===== config.mk =====
export PLATFORM = ihp-sg13g2
export DESIGN_NAME = long_multiplier_sequencer
export DESIGN_NICKNAME = d
export VERILOG_FILES = /design/src/rtl/long_multiplier_sequencer.sv
export SDC_FILE = /design/constraint.sdc
export NUM_CORES = 1
export LEC_CHECK = 0
export ABC_CLOCK_PERIOD_IN_PS = 2200
export BUFFER_PORTS_ARGS = -buffer_cell sg13g2_buf_2
export CAP_MARGIN = 20
export CORE_MARGIN = 20
export CORE_UTILIZATION = 59
export DETAILED_ROUTE_END_ITERATION = 7
export PLACE_DENSITY_LB_ADDON = 0.1
export SLEW_MARGIN = 20
export SYNTH_ARGS = -nofsm -noshare
export SYNTH_HDL_FRONTEND = slang
export SYNTH_SLANG_ARGS = --single-unit

===== constraint.sdc =====
create_clock -name clk_i -period 2.2 [get_ports clk_i]
set_clock_uncertainty 0.1 [all_clocks]
set_input_delay 0.33 -clock clk_i [delete_from_list [all_inputs] [get_ports clk_i]]
set_output_delay 0.33 -clock clk_i [all_outputs]
set_load 0.005 [all_outputs]

===== src/rtl/long_multiplier_sequencer.sv =====
// Iterative unsigned DATA_WIDTH x DATA_WIDTH multiplier: one shared product row
// evaluated once per cycle for DATA_WIDTH cycles, with valid/ready on both sides.

module long_multiplier_product_row #(
  parameter int DATA_WIDTH = 32
) (
  input  logic [DATA_WIDTH-1:0] and_product,
  input  logic [DATA_WIDTH-2:0] partial_product,
  input  logic                  prev_carry,
  output logic                  product_bit,
  output logic [DATA_WIDTH-2:0] result,
  output logic                  carry
);
  logic [DATA_WIDTH:0] sum;

  // {prev_carry, partial_product} is the upper part of the running sum, already
  // shifted down by one bit relative to the previous row.
  assign sum         = {1'b0, and_product} + {1'b0, prev_carry, partial_product};
  assign product_bit = sum[0];
  assign result      = sum[DATA_WIDTH-1:1];
  assign carry       = sum[DATA_WIDTH];
endmodule

// Handshake: an operand pair moves on an edge where valid_i & ready_o; a product
// moves on an edge where valid_o & ready_i. valid_o holds with product_o stable
// until taken, and ready_o is high only while idle.
module long_multiplier_sequencer #(
  parameter int DATA_WIDTH = 32
) (
  input  logic                    clk_i,
  input  logic                    rst_n_i,
  input  logic                    valid_i,
  output logic                    ready_o,
  input  logic [DATA_WIDTH-1:0]   multiplicand_i,
  input  logic [DATA_WIDTH-1:0]   multiplier_i,
  output logic [2*DATA_WIDTH-1:0] product_o,
  output logic                    valid_o,
  input  logic                    ready_i
);
  localparam int CW = $clog2(DATA_WIDTH);

  typedef enum logic [1:0] {
    IDLE    = 2'd0,
    COMPUTE = 2'd1,
    DONE    = 2'd2
  } state_t;

  state_t state_q, state_d;

  logic [DATA_WIDTH-1:0] a_q;
  logic [DATA_WIDTH-1:0] b_q;
  logic [DATA_WIDTH-2:0] partial_q;
  logic                  carry_q;
  logic [DATA_WIDTH-2:0] low_q;
  logic [CW-1:0]         count_q;

  logic                  row_bit;
  logic [DATA_WIDTH-2:0] row_result;
  logic                  row_carry;
  logic                  last_row;

  long_multiplier_product_row #(.DATA_WIDTH(DATA_WIDTH)) u_row (
    .and_product     (a_q & {DATA_WIDTH{b_q[0]}}),
    .partial_product (partial_q),
    .prev_carry      (carry_q),
    .product_bit     (row_bit),
    .result          (row_result),
    .carry           (row_carry)
  );

  assign last_row = (count_q == CW'(DATA_WIDTH - 1));
  assign ready_o  = (state_q == IDLE);

  always_ff @(posedge clk_i or negedge rst_n_i) begin
    if (!rst_n_i) state_q <= IDLE;
    else          state_q <= state_d;
  end

  always_comb begin
    state_d = state_q;
    case (state_q)
      IDLE:    if (valid_i)  state_d = COMPUTE;
      COMPUTE: if (last_row) state_d = DONE;
      DONE:    if (ready_i)  state_d = IDLE;
      default:               state_d = IDLE;
    endcase
  end

  always_ff @(posedge clk_i or negedge rst_n_i) begin
    if (!rst_n_i) begin
      a_q       <= '0;
      b_q       <= '0;
      partial_q <= '0;
      carry_q   <= 1'b0;
      low_q     <= '0;
      count_q   <= '0;
      product_o <= '0;
      valid_o   <= 1'b0;
    end else begin
      case (state_q)
        IDLE: begin
          if (valid_i) begin
            a_q       <= multiplicand_i;
            b_q       <= multiplier_i;
            partial_q <= '0;
            carry_q   <= 1'b0;
            count_q   <= '0;
          end
        end
        COMPUTE: begin
          partial_q <= row_result;
          carry_q   <= row_carry;
          low_q     <= {row_bit, low_q[DATA_WIDTH-2:1]};
          b_q       <= b_q >> 1;
          count_q   <= count_q + 1'b1;
          // low_q already holds product bits DATA_WIDTH-2..0, LSB at index 0.
          if (last_row) begin
            product_o <= {row_carry, row_result, row_bit, low_q};
            valid_o   <= 1'b1;
          end
        end
        DONE: begin
          if (ready_i) valid_o <= 1'b0;
        end
        default: valid_o <= 1'b0;
      endcase
    end
  end
endmodule


# Yosys cells after proc, flatten, opt, wreduce, memory -nomap -nowiden
# Index checks and enable logic that the tools add are counted.
# totals
word_cells,41
out_inout_bits,66
ff_bits,199
input_bits,68
# classes
n_reduce_logical,7
bitwise_logic,2
addsub,2
muxes,15
eq_ne,6
# ops
operator,n
32-bit one-hot mux with 2 select lines,1
31-bit one-hot mux with 2 select lines,1
32-bit by 32-bit adder with 33-bit output,1
32-bit AND,1
32-bit 2-to-1 mux,1
31-bit 2-to-1 mux,1
5-bit one-hot mux with 2 select lines,1
2-bit 2-to-1 mux,3
2-bit != test (second input constant),3
2-bit one-hot mux with 3 select lines,1
2-bit AND reduction,3
3-bit AND reduction,2
5-bit by 1-bit adder with 5-bit output (second input constant),1
5-bit == test (second input constant),1
5-bit 2-to-1 mux,1
1-bit 2-to-1 mux,3
1-bit one-hot mux with 3 select lines,1
2-bit by 1-bit == test with 1-bit output (second input constant),1
2-bit == test (second input constant),1
2-bit logical NOT,1
1-bit one-hot mux with 2 select lines,1
2-bit nonzero test,1
1-bit NOT,1

# Longest topological paths before layout
# Gate-level depths: netlist (run 1).
# depth
depth_word,3
mapped_depth,16
depth_no_buf,13

# By module
# Synthesis (run 1) repeated with hierarchy kept, for this count alone.
# hier_totals
cells_unflattened,808
area_unflattened_um2,17742.8
# by_module_without_submodules
mod,cells_per_inst,instances,seq_area_each_um2,area_each_um2
long_multiplier_sequencer,561,1,9748.8,15124.8
long_multiplier_product_row,247,1,0.0,2618.0

# Least setup slack after synthesis (run 1)
# Ideal clock, no wire load.
# synth_path
path_type,register to register
start,reg partial_q[8]
end,reg product_o[63]
path_slack_ns,0.174
path_stages_with_launch,16
synth_period_minus_slack_ns,2.026
path_buffers,2
required_time_ns,1.972
arrival_ns,1.798
setup_ns,0.128
cell_sequence,dfrbpq_1 > buf_8 > nand3_1 > a221oi_1 > a22oi_1 > a221oi_1 > o21ai_1 > o21ai_1 > nand3b_1 > buf_8 > a21oi_2 > a221oi_1 > a221oi_1 > nor3_2 > a22oi_1 > o21ai_1
# synth_via
elab_chain_cells,1
# synth_lines
element,line_no,rtl
start: declaration,52,logic [DATA_WIDTH-2:0] partial_q;
start signal: assignment,111,partial_q <= row_result;
32-bit by 32-bit adder with 33-bit output,18,"assign sum = {1'b0, and_product} + {1'b0, prev_carry, partial_product};"
end signal: assignment,118,"product_o <= {row_carry, row_result, row_bit, low_q};"
end: declaration,36,"output logic [2*DATA_WIDTH-1:0] product_o,"
# Every way passes these cells.
# A chain may end at the register's enable or synchronous reset.

# Worst setup path after layout (run 1)
# layout_path
start,reg partial_q[8]
end,reg carry_q
# layout_via
elab_chain_cells,2
# layout_lines
element,line_no,rtl
32-bit by 32-bit adder with 33-bit output,18,
1-bit one-hot mux with 2 select lines,100,case (state_q)
end signal: assignment,112,carry_q <= row_carry;
end: declaration,53,logic carry_q;
# Every way passes these cells.

==> results.md, run 1 <==
- Crit Path Class: reg -> reg
- Fraction of Metal4 tracks used by global routing: 0.0777%
- Critical Path, Cell by Cell: nand3_1 > a221oi_1 > a22oi_1 > a221oi_1 > o21ai_1 > o21ai_1 > nand3b_1 > buf_1 > a21oi_2 > o21ai_1 > a221oi_1 > nor3_2 > buf_1 > nand3_1 > o21ai_1
- Design area: between 0.02 and 0.025 mm²
- Family of cells with the greatest summed delay on the critical path: compound AO/OA/AOI/OAI gates
- # nets final: around 1,700
- Instance count after placement with tap cells included: 1,495
- Startpoint Class: register
- Class of the most critical hold timing path: in -> reg
- Vias after detailed routing: 9,843
- Die height: 225 µm
- Number of stages on the worst hold path: 2
- Syn-to-layout area delta: 20.4%
- Clk sink count: ~200
- Synth Net Count: 1,317
- Final setup fails: 2
- Clock latency reported for the late side of the worst-skew pair: 0.38 ns
- Row count: 48
- Post-Synthesis Mean Instance Area: 16.2 µm²
- Proportion of netlist area held by the largest area contributor: 48.2%
- Metal2 usage in global routing: about a quarter
- Number of pins with negative max-slew slack in the final report: 0
- Data arrival time at the worst-slack endpoint: 2.39 ns
- Sequential cell area fraction in the yosys report: 48.2%
- Most common cell after layout, fill and taps aside: sg13g2_buf_1
- Number of DRC markers after the initial detailed-route iteration: 491
- GRT busiest layer: Metal2
- Buffer cell driving the clock tree root: sg13g2_buf_8
- Most used cells in the layout excluding fill and tap cells: sg13g2_buf_1 (231), sg13g2_o21ai_1 (183), sg13g2_dfrbpq_1 (182)
- Hold_sp: multiplicand_i[28]
- Final std cells w/o fill: 1,597
- Endpoint type of the worst setup path: register
- Global-route Metal3 utilization: 16.9%
- Wire length per cell after detailed routing: 25.6 µm
- Yosys warnings: 1
- Share of the core filled with cells in the final layout: 72.6%
- Required arrival time at the worst endpoint: approximately 2.3 ns
- Worst Path Buf+Inv: 2
- Final antenna diode count: 0
- Vias in the first global route: between 9,000 and 10,000
- Synthesized netlist cell count: 1,249
- IO buf count: 133
- Share of the clock period used by the worst path after layout: 103%
- Dpl cell area: ~0.022 mm²
- Setup repair after global routing missed its margin: true
- Final Hold Viols: 0
- IR Drop Worst-Case VDD: 0.0111 V
- Minimum setup slack after placement: -0.121 ns
- Number of buffers on the longest clock path: 3
- Leakage power: 0.745 µW
- Via density per instance: approximately 6.2
- Time the final worst path needs with I/O delays and setup: 2.26 ns
- Largest area contributor in the netlist: sg13g2_dfrbpq_1
- Post-route DRC violation count: 0
- Count of cell instances traversed by the critical path: 15
- Clock-pin slew on the worst setup and hold paths: 0.03 ns
- Failing checks: max-fanout violations, negative setup slack
- Number of distinct library cells after synthesis: 32
- Critical Path Source: partial_q[8]
- Status: finished, violations left
- DP HPWL: 30.7 mm
- Pins over their fanout limit: 1
- Antenna violation net count after detailed routing: 0
- Clock tree from TritonCTS: built
- Total congestion overflow after global routing: 0
- Overall Global Routing Usage: between 10% and 20%
- Number of detailed-routing iterations run before antenna repair: 4
- Power per Cell Area: 714 mW/mm²
- CTS buffer count: 49
- Die Span X: 225 µm
- Critical register-to-register path endpoint: carry_q
- Fraction of final layout cells sized beyond drive strength 1: 17.3%
- Number of antenna violations at the first check in global routing: 0
- Worst-case reg-to-reg path depth: 15
- Slowest cell on crit path: sg13g2_dfrbpq_2
- Pin count of the biggest net entering global routing: 17
- Netlist Area Pre-Place: 0.0202 mm²
- Critical path fanouts, max: 5
- Floorplan die area: slightly above 0.05 mm²
- Measured slew at the worst slew-check pin: around 0.36 ns
- H-tree levels: 5
- Worst hold slack: between 0.05 and 0.06 ns
- Max-capacitance violation count: 0
- Std-Cell Core Area: 0.0335 mm²
- Maximum clock frequency: ~440 MHz
- Gpl congestion: 0.524
- Highest cell delay on the worst timing path: 0.21 ns
- Worst-case hold path end point: a_q[28]
- Final worst setup slack: -0.0566 ns
- Max-slew headroom: 85.6%
- Critical register-to-register path startpoint: partial_q[8]
- First-pass GRT wire length: 63.8 mm
- Well-Tap Cells: 0
- Worst path most repeated cell: sg13g2_o21ai_1
- Register-to-register path setup slack: -0.06 ns
- Starting density of the core: 60.4%
- Top Ports: 134
- Overall routed net length: 40.8 mm
- Total of flip-flops plus latches after synthesis: about 200
- Synth top area cells: sg13g2_dfrbpq_1 (48%), sg13g2_mux2_1 (8.9%), sg13g2_o21ai_1 (8.2%)
-- cells by family (layout without fill, tap and decap cells) --
kind of cell,Yosys count,in the layout,share of synthesized area [%]
buffers and inverters,157,505,5.95
xor gates and xnor gates,68,68,4.88
AOI/OAI and AO/OA,330,330,15.7
and+or+nand+nor,396,396,16.4
DFF,199,199,48.2
muxes,99,99,8.88
-- per-layer routing --
layer / wire (µm) / vias up
Metal2: 21200 / 4474
Metal1: - / 5121
Metal3: 18300 / 246
Metal5: 4 / -
Metal4: 1270 / 2
-- power by group --
group	switching (µW)	total, µW	internal [µW]
sequential	845	7990	7140
combinational	3210	6100	2890
clock	1130	3300	2170
total	5190	17400	12200
-- synthesized netlist by cell type (all sizes together) --
library cell / instances
inv: 37
xor2: 20
nand3b: 5
and2: 48
buf: 120
nand3: 40
and4: 2
or3: 2
xnor2: 48
nor3: 13
a22oi: 42
mux2: 99
nor2b: 31
a21oi: 85
nand2: 161
and3: 5
o21ai: 183
dfrbpq: 199
a221oi: 12
nand4: 10
nor2: 47
a21o: 8
or2: 19
nand2b: 9
nor4: 4
-- metrics by stage --
stage	setup TNS, ns	power (µW)
2_1_floorplan	0	11900
3_3_place_gp	-0.0252	13500
3_5_place_dp	-0.404	13700
4_1_cts	-0.0158	17100
5_1_grt	-1.77	18400
6_report	-0.105	17400
-- state kept, by name (all words and copies together), names as in the netlist --
| signal | count |
|---|---|
| a_q | 32 |
| b_q | 32 |
| carry_q | 1 |
| count_q | 5 |
| low_q | 31 |
| partial_q | 31 |
| product_o | 64 |
| state_q | 2 |
| valid_o | 1 |
-- worst max path at each step --
stage	to	slack, ns
floorplan	product_o[63]	0.17
global placement	carry_q	-0.01
detailed placement	carry_q	-0.12
CTS	carry_q	-0.02
global route	carry_q	-0.24
finish	carry_q	-0.06
-- what timing repair did --
action / 4_1_cts / 5_1_grt
setup endpoints to repair: 10 / 28
endpoints found under the hold margin: 0 / 1
hold buffers: 0 / 1
pin swaps: 17 / 62
resized for setup: 21 / 40
setup buffers: 15 / 38
-- layout make-up --
cell class	count	area [µm²]
flip-flops and latches	199	9780
clock buffers	49	1500
inverters	37	207
fillers	1525	9170
multi-input cells	893	9390
clock inverters	7	38.1
repair buffers	412	3440
(Power assumes the default switching activity.)
==> run 2: changes to the inputs <==
ABC_AREA = 1   (was default)
CORE_UTILIZATION = 58   (was 59)
MAX_ROUTING_LAYER = Metal4   (was default)
==> results.md, run 2 <==
- Total of flip-flops plus latches after synthesis: 199 (unchanged)
- Largest registers: product_o: 64 flops, a_q: 32 flops, b_q: 32 flops (unchanged)
- Number of stages on the worst hold path: 3 (was 2)
- Most used cells in the layout excluding fill and tap cells: sg13g2_buf_1 (215), sg13g2_dfrbpq_1 (198), sg13g2_o21ai_1 (185) (was sg13g2_buf_1 (231), sg13g2_o21ai_1 (183), sg13g2_dfrbpq_1 (182))
- Simple logic cell fraction of the synthesized area: 18.3% (was 16.4%)
- Synth top area cells: sg13g2_dfrbpq_1 (56%), sg13g2_o21ai_1 (9.6%), sg13g2_nand2_1 (7.9%) (was sg13g2_dfrbpq_1 (48%), sg13g2_mux2_1 (8.9%), sg13g2_o21ai_1 (8.2%))
- Critical path fanouts, max: 7 (was 5)
- Wire length the detailed router placed on Metal2: 17.3 mm (was 21.2 mm)
- Startpoint Class: register (unchanged)
- Overall routed net length: 32.0 mm (was 40.8 mm)
- Crit Path Class: reg -> reg (unchanged)
- Count of cell instances traversed by the critical path: 34 (was 15)
- Measured slew at the worst slew-check pin: 0.436 ns (was 0.361 ns)
- Most frequently used cell type in the post-synthesis netlist: sg13g2_dfrbpq_1 (unchanged)
- Power per Cell Area: 730 mW/mm² (was 714 mW/mm²)
- First-pass GRT wire length: 51.9 mm (was 63.8 mm)
- Final worst setup slack: -0.273 ns (was -0.0566 ns)
- Routed length on Metal3: 13.9 mm (was 18.3 mm)
- Area occupied by registers: 0.00975 mm² (was 0.00978 mm²)
- Die height: 214 µm (was 225 µm)
- Hold_sp: multiplicand_i[11] (was multiplicand_i[28])
- Main combinational cell family by area after synthesis: simple AND/OR/NAND/NOR gates (unchanged)
- DP HPWL: 24.3 mm (was 30.7 mm)
- Share of the synthesized area in compound gates (AO/OA/AOI/OAI): 13.5% (was 15.7%)
- Slowest cell on crit path: sg13g2_dfrbpq_2 (unchanged)
- Buffer cell driving the clock tree root: sg13g2_buf_8 (unchanged)
- Final Hold Viols: 0 (unchanged)
- Highest cell delay on the worst timing path: 0.21 ns (about the same)
- Proportion of netlist area held by the largest area contributor: 55.8% (was 48.2%)
- Setup repair after global routing missed its margin: true (unchanged)
- Synth Net Count: 1,155 (was 1,317)
- Number of DRC markers after the initial detailed-route iteration: 373 (was 491)
- Aggregate negative setup slack: -3.98 ns (was -0.105 ns)
- Dominant register cell in the synthesized netlist: sg13g2_dfrbpq_1 (unchanged)
- Vias in the first global route: 8,358 (was 9,807)
- Post-route DRC violation count: 0 (unchanged)
- Wire length per cell after detailed routing: 21.9 µm (was 25.6 µm)
- IO buf count: 133 (unchanged)
- IR Drop Worst-Case VDD: 0.0152 V (was 0.0111 V)
- Family of cells with the greatest summed delay on the critical path: simple AND/OR/NAND/NOR gates (was compound AO/OA/AOI/OAI gates)
- Time the final worst path needs with I/O delays and setup: 2.47 ns (was 2.26 ns)
- Number of buffers on the longest clock path: 3 (unchanged)
- Clock tree from TritonCTS: built (unchanged)
- Vias after detailed routing: 7,941 (was 9,843)
- H-tree levels: 5 (unchanged)
- Die Span X: 214 µm (was 225 µm)
- Multiplexer share of the synthesized area: 2.29% (was 8.88%)
- Well-Tap Cells: 0 (unchanged)
- Final antenna diode count: 0 (unchanged)
- Worst hold slack: 0.0263 ns (was 0.0502 ns)
- Gpl congestion: 0.659 (was 0.524)
- Floorplan die area: 0.0456 mm² (was 0.0507 mm²)
- Overall Global Routing Usage: 13.4% (was 10.4%)
- Top metal layer carrying routed signals: Metal4 (was Metal5)
- Final setup fails: 24 (was 2)
- Largest area contributor in the netlist: sg13g2_dfrbpq_1 (unchanged)
- Area of combinational cells with multiple inputs: 0.00641 mm² (was 0.00939 mm²)
- Required arrival time at the worst endpoint: 2.35 ns (was 2.34 ns)
- Synthesized netlist cell count: 1,087 (was 1,249)
- Via density per instance: 5.44 (was 6.16)
- Number of distinct library cells after synthesis: 28 (was 32)
- Max-capacitance violation count: 0 (unchanged)
- Std-Cell Core Area: 0.0295 mm² (was 0.0335 mm²)
- Number of detailed-routing iterations run before antenna repair: 5 (was 4)
- Status: finished, violations left (unchanged)
- Data arrival time at the worst-slack endpoint: 2.62 ns (was 2.39 ns)
- Critical register-to-register path startpoint: b_q[0] (was partial_q[8])
- Share of the clock period used by the worst path after layout: 112% (was 103%)
- Yosys warnings: 1 (unchanged)
- Clock latency reported for the late side of the worst-skew pair: 0.37 ns (was 0.38 ns)
- Worst path most repeated cell: sg13g2_nand2_2 (was sg13g2_o21ai_1)
- Fraction of final layout cells sized beyond drive strength 1: 18.7% (was 17.3%)
- Post-Synthesis Mean Instance Area: 16.1 µm² (was 16.2 µm²)
- Pins over their fanout limit: 1 (unchanged)
- Netlist Area Pre-Place: 0.0175 mm² (was 0.0202 mm²)
- Leakage power: 0.649 µW (was 0.745 µW)
- Total congestion overflow after global routing: 0 (unchanged)
- Critical Path Source: b_q[0] (was partial_q[8])
- Endpoint type of the worst setup path: register (unchanged)
- Class of the most critical hold timing path: in -> reg (unchanged)
- # nets final: 1,522 (was 1,660)
- CTS buffer count: 49 (unchanged)
- Number of flip-flops under the largest register name: 64 (unchanged)
- Filler cell count: 1,325 (was 1,525)
- Clock-pin slew on the worst setup and hold paths: 0.03 ns (about the same)
- Top Ports: 134 (unchanged)
- Max-slew headroom: 82.6% (was 85.6%)
- Clk sink count: 199 (unchanged)
- Worst-case reg-to-reg path depth: 34 (was 15)
- Number of antenna violations at the first check in global routing: 0 (unchanged)
- Number of pins with negative max-slew slack in the final report: 0 (unchanged)
- Metal4 routed wirelength: 723 µm (was 1.27 mm)
- Sequential cell area fraction in the yosys report: 55.8% (was 48.2%)
- Starting density of the core: 59.2% (was 60.4%)
- Most flops, register: product_o (unchanged)
- Post-synthesis share of cell area spent on xor and xnor gates: 2.41% (was 4.88%)
- Row count: 45 (was 48)
- Ranking of synthesized cells by instance count: sg13g2_dfrbpq_1 (199), sg13g2_nand2_1 (190), sg13g2_o21ai_1 (185) (was sg13g2_dfrbpq_1 (199), sg13g2_o21ai_1 (183), sg13g2_nand2_1 (161))
- Most common cell after layout, fill and taps aside: sg13g2_buf_1 (unchanged)
- Maximum clock frequency: 404 MHz (was 443 MHz)
- Worst Path Buf+Inv: 3 (was 2)
- Pin count of the biggest net entering global routing: 17 (unchanged)
- Syn-to-layout area delta: 23.4% (was 20.4%)
- Share of the core filled with cells in the final layout: 73.1% (was 72.6%)
- Antenna violation net count after detailed routing: 0 (unchanged)
- Failing checks: max-fanout violations, negative setup slack (unchanged)
[run 2: cell count changes after synthesis, moves of 36 or more]
cell,change
sg13g2_inv_1,+99
sg13g2_mux2_1,-77
sg13g2_nand2_2,+57
sg13g2_and2_1,-47
sg13g2_a22oi_1,-42
sg13g2_buf_1,-37
sg13g2_xnor2_1,-36
[run 2: worst paths after layout]
| kind | slack (ns) | to |
|---|---|---|
| max | -0.27 | product_o[63] |
| min | 0.03 | a_q[11] |
| max reg2reg | -0.27 | product_o[63] |
| min reg2reg | 0.18 | count_q[3] |
| max in group asynchronous | 1.26 | b_q[16] |
| min in group asynchronous | 0.15 | partial_q[21] |
[run 2: cell families after synthesis]
family	Yosys count
xor gates and xnor gates	29
muxes	22
buffers and inverters	193
and+or+nand+nor	386
DFF	199
AOI/OAI and AO/OA	258
[run 2: timing repair]
item	in CTS	in global routing
hold buffers	7	2
gates resized for setup	3	5
endpoints found under the setup margin	20	36
endpoints found under the hold margin	7	2
setup buffers	54	10
pin swaps	7	9
[run 2: power by group]
group	total, µW	internal (µW)	switching (µW)
Combinational	4760	1990	2770
Clock	3230	2170	1060
Sequential	7740	7260	477
Total	15700	11400	4300
[run 2: layout make-up]
type | count | share of cell area [%]
repair buffers | 371 | 14.3
flip-flops and latches | 199 | 45.3
multi-input cells | 695 | 29.7
clock buffers | 49 | 6.98
clock inverters | 7 | 0.177
inverters | 138 | 3.58
[run 2: metal layers]
layer,global-route usage (%),up-vias
Metal1,-,4378
Metal2,24.8,3441
Metal3,14.8,122
Metal4,0.176,0
Metal5,-,-
[run 2: through the flow]
| step | setup slack, ns | power [µW] | instances | cell area (µm²) |
|---|---|---|---|---|
| final | -0.273 | 15700 | 1459 | 21500 |
| after global routing | -0.486 | 16700 | 1459 | 21500 |
| after CTS | -0.239 | 15800 | 1476 | 21600 |
| after detailed placement | -0.224 | 12400 | 1359 | 19600 |
| after global placement | -0.177 | 12300 | 1359 | 19600 |
| after floorplan | -0.246 | 10800 | 1087 | 17500 |
[run 2: worst min-delay path, delay by kind of cell]
| family | cells | cell delay, ns |
|---|---|---|
| buf+inv | 1 | 0.06 |
| compound gates | 1 | 0.04 |
| simple gates | 1 | 0.04 |
==> run 3: changes to the inputs <==
CELL_PAD_IN_SITES_DETAIL_PLACEMENT = 1   (was default)
CELL_PAD_IN_SITES_GLOBAL_PLACEMENT = 1   (was default)
CORE_UTILIZATION = 46   (was 58)
==> results.md, run 3 (same netlist as run 2, synthesis figures left out) <==
- Clock latency reported for the late side of the worst-skew pair: 0.37 ns (about the same)
- Row count: 50 (was 45)
- Vias in the first global route: 9,010 (was 8,358)
- Number of flip-flops under the largest register name: 64 (unchanged)
- Number of stages on the worst hold path: 3 (unchanged)
- Class of the most critical hold timing path: in -> reg (unchanged)
- Filler cell count: 2,511 (was 1,325)
- DP HPWL: 27.5 mm (was 24.3 mm)
- Most used cells in the layout excluding fill and tap cells: sg13g2_buf_1 (216), sg13g2_dfrbpq_1 (198), sg13g2_nand2_1 (185), sg13g2_o21ai_1 (185), sg13g2_buf_2 (159) (was sg13g2_buf_1 (215), sg13g2_dfrbpq_1 (198), sg13g2_o21ai_1 (185))
- Crit Path Class: reg -> reg (unchanged)
- Die height: 235 µm (was 214 µm)
- Startpoint Class: register (unchanged)
- Worst-case reg-to-reg path depth: 36 (was 34)
- Number of antenna violations at the first check in global routing: 0 (unchanged)
- Data arrival time at the worst-slack endpoint: 2.75 ns (was 2.62 ns)
- Most flops, register: product_o (unchanged)
- Endpoint type of the worst setup path: register (unchanged)
- Number of pins with negative max-slew slack in the final report: 0 (unchanged)
- IR Drop Worst-Case VDD: 0.0110 V (was 0.0152 V)
- Well-Tap Cells: 0 (unchanged)
- Slowest cell on crit path: sg13g2_dfrbpq_2 (unchanged)
- Max-capacitance violation count: 0 (unchanged)
- Area of combinational cells with multiple inputs: 0.00642 mm² (was 0.00641 mm²)
- Metal4 routed wirelength: 560 µm (was 723 µm)
- Share of the core filled with cells in the final layout: 59.1% (was 73.1%)
- Number of detailed-routing iterations run before antenna repair: 4 (was 5)
- Fraction of final layout cells sized beyond drive strength 1: 19.8% (was 18.7%)
- Critical Path Source: b_q[0] (unchanged)
- Floorplan die area: 0.0552 mm² (was 0.0456 mm²)
- Overall routed net length: 37.0 mm (was 32.0 mm)
- Syn-to-layout area delta: 24.4% (was 23.4%)
- Std-Cell Core Area: 0.0367 mm² (was 0.0295 mm²)
- Highest cell delay on the worst timing path: 0.23 ns (was 0.21 ns)
- Maximum clock frequency: 386 MHz (was 404 MHz)
- Clock-pin slew on the worst setup and hold paths: 0.03 ns (about the same)
- Area occupied by registers: 0.00975 mm² (unchanged)
- Total congestion overflow after global routing: 0 (unchanged)
- Worst path most repeated cell: sg13g2_nand2_2 (unchanged)
- Pin count of the biggest net entering global routing: 17 (unchanged)
- Share of the clock period used by the worst path after layout: 118% (was 112%)
- Routed length on Metal3: 16.0 mm (was 13.9 mm)
- Pins over their fanout limit: 1 (unchanged)
- Starting density of the core: 47.5% (was 59.2%)
- Wire length per cell after detailed routing: 25.1 µm (was 21.9 µm)
- Hold_sp: multiplicand_i[17] (was multiplicand_i[11])
- Post-route DRC violation count: 0 (unchanged)
- Vias after detailed routing: 8,216 (was 7,941)
- Die Span X: 235 µm (was 214 µm)
- Power per Cell Area: 740 mW/mm² (was 730 mW/mm²)
- Buffer cell driving the clock tree root: sg13g2_buf_8 (unchanged)
- Critical path fanouts, max: 7 (unchanged)
- First-pass GRT wire length: 59.8 mm (was 51.9 mm)
- Most common cell after layout, fill and taps aside: sg13g2_buf_1 (unchanged)
- Final worst setup slack: -0.391 ns (was -0.273 ns)
- Critical register-to-register path startpoint: b_q[0] (unchanged)
- Clock tree from TritonCTS: built (unchanged)
- H-tree levels: 5 (unchanged)
- Gpl congestion: 0.645 (was 0.659)
- # nets final: 1,539 (was 1,522)
- Number of buffers on the longest clock path: 3 (unchanged)
- Via density per instance: 5.57 (was 5.44)
- Overall Global Routing Usage: 12.7% (was 13.4%)
- Largest registers: product_o: 64 flops, a_q: 32 flops, b_q: 32 flops (unchanged)
- Final antenna diode count: 0 (unchanged)
- Max-slew headroom: 87.1% (was 82.6%)
- Leakage power: 0.922 µW (was 0.649 µW)
- Wire length the detailed router placed on Metal2: 20.5 mm (was 17.3 mm)
- Clk sink count: 199 (unchanged)
- Required arrival time at the worst endpoint: 2.35 ns (about the same)
- IO buf count: 133 (unchanged)
- Minimum setup slack after placement: -0.306 ns (was -0.224 ns)
- Final Hold Viols: 0 (unchanged)
- Antenna violation net count after detailed routing: 0 (unchanged)
- Final setup fails: 28 (was 24)
- Time the final worst path needs with I/O delays and setup: 2.59 ns (was 2.47 ns)
- Setup repair after global routing missed its margin: true (unchanged)
- Failing checks: max-fanout violations, negative setup slack (unchanged)
- Measured slew at the worst slew-check pin: 0.324 ns (was 0.436 ns)
- Number of DRC markers after the initial detailed-route iteration: 307 (was 373)
- Status: finished, violations left (unchanged)
- CTS buffer count: 49 (unchanged)
- Top Ports: 134 (unchanged)
==> run 3: changes by cell type in the layout (fill, tap and decap cells not counted), sizes merged <==
cell,change
buf,+18
dlygate4sd3,-1
==> run 3: final cells by class <==
cell class	count	area share, %
Sequential cell	199	44.9
Clock inverter	7	0.175
Multi-Input combinational cell	695	29.5
Inverter	138	3.55
Clock buffer	49	6.93
Timing Repair Buffer	388	14.9
==> run 3: critical path: cells and delay by family, from the launching register on <==
family / cells / cell delay (ns)
and+or+nand+nor: 34 / 1.81
AOI/OAI and AO/OA: 2 / 0.34
DFF: 1 / 0.23
==> run 3: metal layers <==
| metal | vias up | GRT usage (%) | part of all wire (%) |
|---|---|---|---|
| Metal1 | 4414 | - | - |
| Metal2 | 3713 | 23.1 | 55 |
| Metal3 | 89 | 14.3 | 43 |
| Metal4 | 0 | 0.223 | 1.5 |
| Metal5 | - | - | 0 |
==> run 3: per-stage QoR <==
stage               area [µm²]  hold WS [ns]  cells  total power [µW]  setup TNS, ns
finish                   21700        0.0272   1476             16100          -7.19
global route             21700      -0.00114   1476             17100         -14.73
CTS                      21800      0.000781   1499             16100          -6.49
detailed placement       19800         0.179   1382             12600          -4.23
global placement         19800         0.172   1382             12400          -2.09
floorplan                17500         0.161   1087             10800          -2.59
==> run 3: worst paths after layout <==
path	end	slack [ns]
setup / recovery	carry_q	-0.39
hold / removal	a_q[17]	0.03
setup reg to reg	carry_q	-0.39
hold reg to reg	product_o[48]	0.19
max in group asynchronous	a_q[18]	1.18
min in group asynchronous	product_o[12]	0.26
==> run 3: where the power goes <==
part           internal, µW  switching (µW)  total [µW]
Clock                  2170            1100        3270
Sequential             7260             511        7770
Combinational          2070            2950        5020
==> run 3: repair_timing <==
item	CTS	global route
pin swaps	10	16
hold buffers	7	1
endpoints found under the hold margin	7	1
setup endpoints to repair	26	44
setup buffers	56	12
gates resized for setup	6	9
